`src/rtl/reg_bus_arbiter_pkg.sv`:
```
// Shared constants and state type for the register-bus arbiter.
// Pure declarations: no latency, no backpressure.
package reg_bus_pkg;
  localparam int NREQ     = 8;
  localparam int SEL_W    = 3;
  localparam int MAX_HOLD = 4;
  localparam int HOLD_W   = 4;

  typedef enum logic {
    IDLE = 1'b0,
    OWN  = 1'b1
  } state_t;
endpackage

```
`src/rtl/reg_bus_arbiter_if.sv`:
```
// Request/grant bundle between the requesting agents and the arbiter.
// Wires only: no latency, no backpressure.
interface reg_bus_arbiter_if;
  import reg_bus_pkg::*;

  logic [NREQ-1:0]   req;
  logic [NREQ-1:0]   grant;
  logic [SEL_W-1:0]  Sel;
  logic              bus_busy;
  logic [HOLD_W-1:0] hold_cnt;

  modport master (input req, output grant, Sel, bus_busy, hold_cnt);
  modport slave  (output req, input grant, Sel, bus_busy, hold_cnt);
endinterface

```
`src/rtl/reg_bus_arbiter_rr_pick.sv`:
```
// Rotating-priority picker: first set req bit after ptr, wrapping, wins.
// Combinational, zero latency; no backpressure.
module rr_pick
  import reg_bus_pkg::*;
(
  input  logic [NREQ-1:0]  req,
  input  logic [SEL_W-1:0] ptr,
  output logic [SEL_W-1:0] winner,
  output logic             found
);

  logic [NREQ-1:0]  rotReq;
  logic [SEL_W-1:0] offset;

  always_comb begin
    rotReq = '0;
    offset = '0;
    found  = 1'b0;
    // rotReq[0] is the index just after ptr, so ptr itself lands at the top
    for (int i = 0; i < NREQ; i++) begin
      rotReq[i] = req[ptr + SEL_W'(i + 1)];
    end
    for (int i = NREQ - 1; i >= 0; i--) begin
      if (rotReq[i]) begin
        found  = 1'b1;
        offset = SEL_W'(i);
      end
    end
    winner = ptr + offset + SEL_W'(1);
  end

endmodule

```
`src/rtl/reg_bus_arbiter.sv`:
```
// Round-robin owner of the 8:1 register read bus, tenure capped at MAX_HOLD cycles.
// Grant is registered (1-cycle latency); a dropped req is honoured one cycle later.
module reg_bus_arbiter
  import reg_bus_pkg::*;
#(
  parameter int MAX_HOLD = reg_bus_pkg::MAX_HOLD
) (
  input  logic               clk,
  input  logic               reset,
  reg_bus_arbiter_if.master  bus
);

  state_t            state, nextState;
  logic [NREQ-1:0]   grantR, nextGrant;
  logic [SEL_W-1:0]  selR, nextSel;
  logic [SEL_W-1:0]  ptrR, nextPtr;
  logic [HOLD_W-1:0] holdR, nextHold;
  logic [SEL_W-1:0]  winner;
  logic              found;

  rr_pick u_pick (
    .req    (bus.req),
    .ptr    (ptrR),
    .winner (winner),
    .found  (found)
  );

  always_ff @(posedge clk or posedge reset) begin
    if (reset) begin
      state  <= IDLE;
      grantR <= '0;
      selR   <= '0;
      ptrR   <= SEL_W'(NREQ - 1);
      holdR  <= '0;
    end else begin
      state  <= nextState;
      grantR <= nextGrant;
      selR   <= nextSel;
      ptrR   <= nextPtr;
      holdR  <= nextHold;
    end
  end

  always_comb begin
    nextState = state;
    nextGrant = grantR;
    nextSel   = selR;
    nextPtr   = ptrR;
    nextHold  = holdR;
    unique case (state)
      IDLE: begin
        if (found) begin
          nextState = OWN;
          nextGrant = NREQ'(1) << winner;
          nextSel   = winner;
          nextPtr   = winner;
          nextHold  = '0;
        end
      end
      OWN: begin
        if (bus.req[ptrR] && (holdR < HOLD_W'(MAX_HOLD - 1))) begin
          nextHold = holdR + HOLD_W'(1);
        end else if (found) begin
          // Owner sits last in rotation, so it only re-wins when alone
          nextGrant = NREQ'(1) << winner;
          nextSel   = winner;
          nextPtr   = winner;
          nextHold  = '0;
        end else begin
          nextState = IDLE;
          nextGrant = '0;
          nextHold  = '0;
        end
      end
      default: begin
        nextState = IDLE;
        nextGrant = '0;
        nextHold  = '0;
      end
    endcase
  end

  assign bus.grant    = grantR;
  assign bus.Sel      = selR;
  assign bus.bus_busy = |grantR;
  assign bus.hold_cnt = holdR;

endmodule

```
`src/flat_wrapper.sv`:
```
// flat-port wrapper written by rule: the top's interface ports become plain ports
module reg_bus_arbiter_flat import reg_bus_pkg::*;
#(
  parameter int MAX_HOLD = reg_bus_pkg::MAX_HOLD
)
  (clk, reset, bus_req, bus_grant, bus_Sel, bus_bus_busy, bus_hold_cnt);
  reg_bus_arbiter_if bus_i ();
  input  logic clk;
  input  logic reset;
  input wire logic [$bits(bus_i.req)-1:0] bus_req;
  output wire logic [$bits(bus_i.grant)-1:0] bus_grant;
  output wire logic [$bits(bus_i.Sel)-1:0] bus_Sel;
  output wire logic [$bits(bus_i.bus_busy)-1:0] bus_bus_busy;
  output wire logic [$bits(bus_i.hold_cnt)-1:0] bus_hold_cnt;
  assign bus_i.req = bus_req;
  assign bus_grant = bus_i.grant;
  assign bus_Sel = bus_i.Sel;
  assign bus_bus_busy = bus_i.bus_busy;
  assign bus_hold_cnt = bus_i.hold_cnt;
  reg_bus_arbiter #(.MAX_HOLD(MAX_HOLD)) u_core (.clk(clk), .reset(reset), .bus(bus_i));
endmodule
```
`config.mk`:
```
export PLATFORM = asap7
export DESIGN_NAME = reg_bus_arbiter_flat
export DESIGN_NICKNAME = d
export VERILOG_FILES = /design/src/rtl/reg_bus_arbiter_pkg.sv /design/src/rtl/reg_bus_arbiter_if.sv /design/src/rtl/reg_bus_arbiter_rr_pick.sv /design/src/rtl/reg_bus_arbiter.sv /design/src/flat_wrapper.sv
export SDC_FILE = /design/constraint.sdc
export NUM_CORES = 1
export LEC_CHECK = 0
export ABC_AREA = 1
export BUFFER_PORTS_ARGS = -buffer_cell BUFx4_ASAP7_75t_R
export CELL_PAD_IN_SITES_DETAIL_PLACEMENT = 0
export CELL_PAD_IN_SITES_GLOBAL_PLACEMENT = 1
export CORE_UTILIZATION = 45
export CORNER = WC
export CTS_CLUSTER_DIAMETER = 5
export DETAILED_ROUTE_END_ITERATION = 10
export HOLD_SLACK_MARGIN = 12.0
export PLACE_DENSITY = 0.87
export SLEW_MARGIN = 10
export SYNTH_ARGS = -nofsm -noshare
export SYNTH_HDL_FRONTEND = slang
export SYNTH_SLANG_ARGS = --single-unit
```
`constraint.sdc`:
```
# times in ps, capacitances in fF
create_clock -name clk -period 838 [get_ports clk]
set_clock_uncertainty 20 [all_clocks]
set_input_delay 167.6 -clock clk [delete_from_list [all_inputs] [get_ports clk]]
set_output_delay 167.6 -clock clk [all_outputs]
set_load 1 [all_outputs]
```
==> summary.md <==
| Metric | Value |
|---|---|
| Status | completed |
| Final #Nets | 243 |
| Die Y-Extent | 9.28 um |
| H-tree level count | 1 |
| Delay-heaviest family, CP | simple AND/OR/NAND/NOR gates |
| RD Place Congestion | 0.509 |
| Setup crit end kind | flop |
| Synth Flop Type | DFFASRHQNx1 |
| Worst Path Arrival | 796 ps |
| Share of layout cells above drive strength 1 | 0.290 |
| Post-route ant nets | 0 |
| Commonest non-fill, non-tap cell in the layout | OAI21x1 |
| Initial cell density of the core | 0.470 |
| M2 wire length | about 170 um |
| CTS max path bufs | 2 |
| RSZ-0062 raised after global routing | no |
| Final wirelength | ~380 um |
| Vias in the first global route | ~1500 |
| Placed Cells | 279 |
| Largest family of logic cells by synthesized area | compound AO/OA/AOI/OAI gates |
| Crit path max fanout | 10 |
| Minimum clock period | 773 ps |
| # Max-Cap Violations | 0 |
| Slew HR | 0.258 |
| Critical Path RT | 860 ps |
| Overflow after GRT | 0 |
| DP Worst Slack | 66.0 ps |
| Num CTS Buffers | 3 |
| Largest net degree at the start of global routing | 18 |
| Area of the core | 50.8 um^2 |
| Final Max Tran Viols | 0 |
| Max Freq | 1290 MHz |
| Num ports | 26 |
| Setup CP Type | flop to flop |
| Port buffer count | 23 |
| Async SR Flop Fraction | 1.00 |
| CTS sink cnt | 17 |
| Synth warn | 1 |
| Commonest cells after routing, fill and taps aside | OAI21x1 (29), INVx1 (28), NAND2x1 (27) |
| Global-route wire length before repair | 672 um |
| Setup crit start kind | flop |
| Worst-path clk slew | 45 ps |
| Die span in x | 9.28 um |
| CP Cell Sequence | BUFx2 -> INVx5 -> NAND2x1 -> NAND2x2 -> NAND2x1 -> AOI21x1 -> NOR2x1 -> INVx2 -> NOR2x1 -> INVx1 -> OA21x2 -> OR3x1 -> FAx1 -> XOR2x2 -> XNOR2x2 -> OR2x6 -> OAI21x1 |
| Die area | 86.2 um^2 |
| Area Overhead vs Synth | 17.3% |
| Worst path slowest cell | DFFASRHQNx1 |
| Residual DRC | 0 |
| Syn Area/Cell | ~0.13 um^2 |
| Hold Path Class | flop to flop |
| Detailed Route Iter0 Violations | 44 |
| Router iterations before antenna repair | 4 |
| Final setup violation count | 0 |
| Clk Latency, worst-skew pair | about 68 ps |
| CTS tree | built |
| # hold bufs at CTS | 0 |
| Non-filler cells, final | 283 |
| Setup_tns | 0 ps |
| Clock Tree Root | BUFx2 |
| Worst setup margin | 64.7 ps |
| Critical path's largest stage delay | 95 ps |
| Final Hold Viols | 0 |
| Cell count after synthesis | 190 |
| Setup bufs post-CTS | 0 |
| Tightest Pin Transition | between 200 and 250 ps |
| Post-CTS sizing | 0 |
| Register area share after synthesis | 0.270 |
| Vias per inst | 5.71 |
| Area share of fa/ha/maj cells after synthesis | 0.00855 |
| Via count | 1616 |
| DR WL M4 | 20 um |
| Compound-Gate Fraction of Synth Area | 0.276 |
| Buf/Inv on CP | 4 |
| GRT Util Overall | 0.0583 |
| Synthesized flop and latch total | 17 |
| Antenna cells | 0 |
| Netlist cell types | 34 |
| WL M3 | about 170 um |
| Top routing layer in use | M5 |
| Final HPWL from detailed placement | 333 um |
| Post-synthesis xor/xnor area fraction | 0.0544 |
| WL/cell | roughly 1.3 um |
| Rows | 26 |
| Mapped Area | about 24 um^2 |
| Tcrit/Tclk final | 0.923 |
| Simple-Gate Fraction of Synth Area | 0.265 |
==> synth_stat cells (2+ instances only) <==
| cell | number | share of area |
|---|---|---|
| DFFASRHQNx1 | 17 | 0.27 |
| AOI21x1 | 17 | 0.083 |
| XNOR2x2 | 2 | 0.013 |
| AND2x2 | 3 | 0.011 |
| XOR2x2 | 5 | 0.034 |
| OA21x2 | 4 | 0.017 |
| NAND2x2 | 7 | 0.043 |
| AO21x1 | 8 | 0.029 |
| BUFx12f | 3 | 0.033 |
| BUFx2 | 2 | 0.0061 |
| NOR2x1 | 11 | 0.040 |
| INVx3 | 2 | 0.0061 |
| NOR2x2 | 4 | 0.024 |
| INVx2 | 3 | 0.0073 |
| NAND2x1 | 27 | 0.099 |
| INVx1 | 28 | 0.051 |
| NAND3x1 | 2 | 0.013 |
| OAI21x1 | 29 | 0.14 |
==> worst register-to-register path, stage delays in order, from the launching register on <==
cell and delay [ps]:
DFFASRHQNx1 95, BUFx2 75, INVx5 42, NAND2x1 44, NAND2x2 18, NAND2x1 26
AOI21x1 25, NOR2x1 30, INVx2 20, NOR2x1 30, INVx1 18, OA21x2 37
OR3x1 50, FAx1 42, XOR2x2 44, XNOR2x2 64, OR2x6 49, OAI21x1 21
==> logic make-up (layout without fill, tap and decap cells) <==
kind of cell | after synthesis | after routing
buf+inv | 42 | 66
simple gates | 61 | 61
flops | 17 | 17
other cells | 2 | 19
xor+xnor | 8 | 8
compound gates | 59 | 59
fa+ha+maj | 1 | 1
==> worst paths after layout <==
path	endpoint	slack [ps]	start	depth (start not counted)
worst max-delay path	u_core.bus.grant[2]$_DFFE_PP0P_	65	u_core.ptrR[0]$_DFFE_PP1P_	17
worst min-delay path	u_core.bus.Sel[2]$_DFFE_PP0P_	62	u_core.bus.Sel[2]$_DFFE_PP0P_	1
worst max register to register	u_core.bus.grant[2]$_DFFE_PP0P_	65	u_core.ptrR[0]$_DFFE_PP1P_	17
worst min register to register	u_core.bus.Sel[2]$_DFFE_PP0P_	62	u_core.bus.Sel[2]$_DFFE_PP0P_	1
max in group asynchronous	u_core.ptrR[0]$_DFFE_PP1P_	549	reset	2
min in group asynchronous	u_core.bus.grant[1]$_DFFE_PP0P_	143	reset	2
==> state kept, by name, indices dropped and copies added (netlist names) <==
signal	flops
u_core.bus.hold_cnt	2
u_core.state	1
u_core.ptrR	3
u_core.bus.grant	8
u_core.bus.Sel	3
==> layer usage <==
metal / up-vias / track usage
M1: 654 / -
M2: 887 / 0.139
M3: 55 / 0.107
M4: 20 / 0.0175
M5: 0 / 0.0212
M6: 0 / 0
M7: - / 0
==> cell type report <==
type | count | area (um^2)
well taps | 52 | 1.52
multi-input cells | 129 | 14.4
clock buffers | 4 | 0.423
repair buffers | 27 | 2.64
flip-flops and latches | 17 | 6.44
fillers | 288 | 22.8
inverters | 35 | 1.74
tie cells | 19 | 0.831
==> per-stage QoR <==
stage          utilization  cell area [um^2]  hold WS, ps
2_1_floorplan            -              24.6         59.7
5_1_grt              0.551              28.0         65.5
6_report             0.551              28.0         62.4
3_5_place_dp         0.543              27.6         64.1
4_1_cts              0.551              28.0         63.0
3_3_place_gp         0.543              27.6         62.8
Power is not shown: default switching activity piles up to over one toggle a cycle in this logic, so the estimate is an artifact.
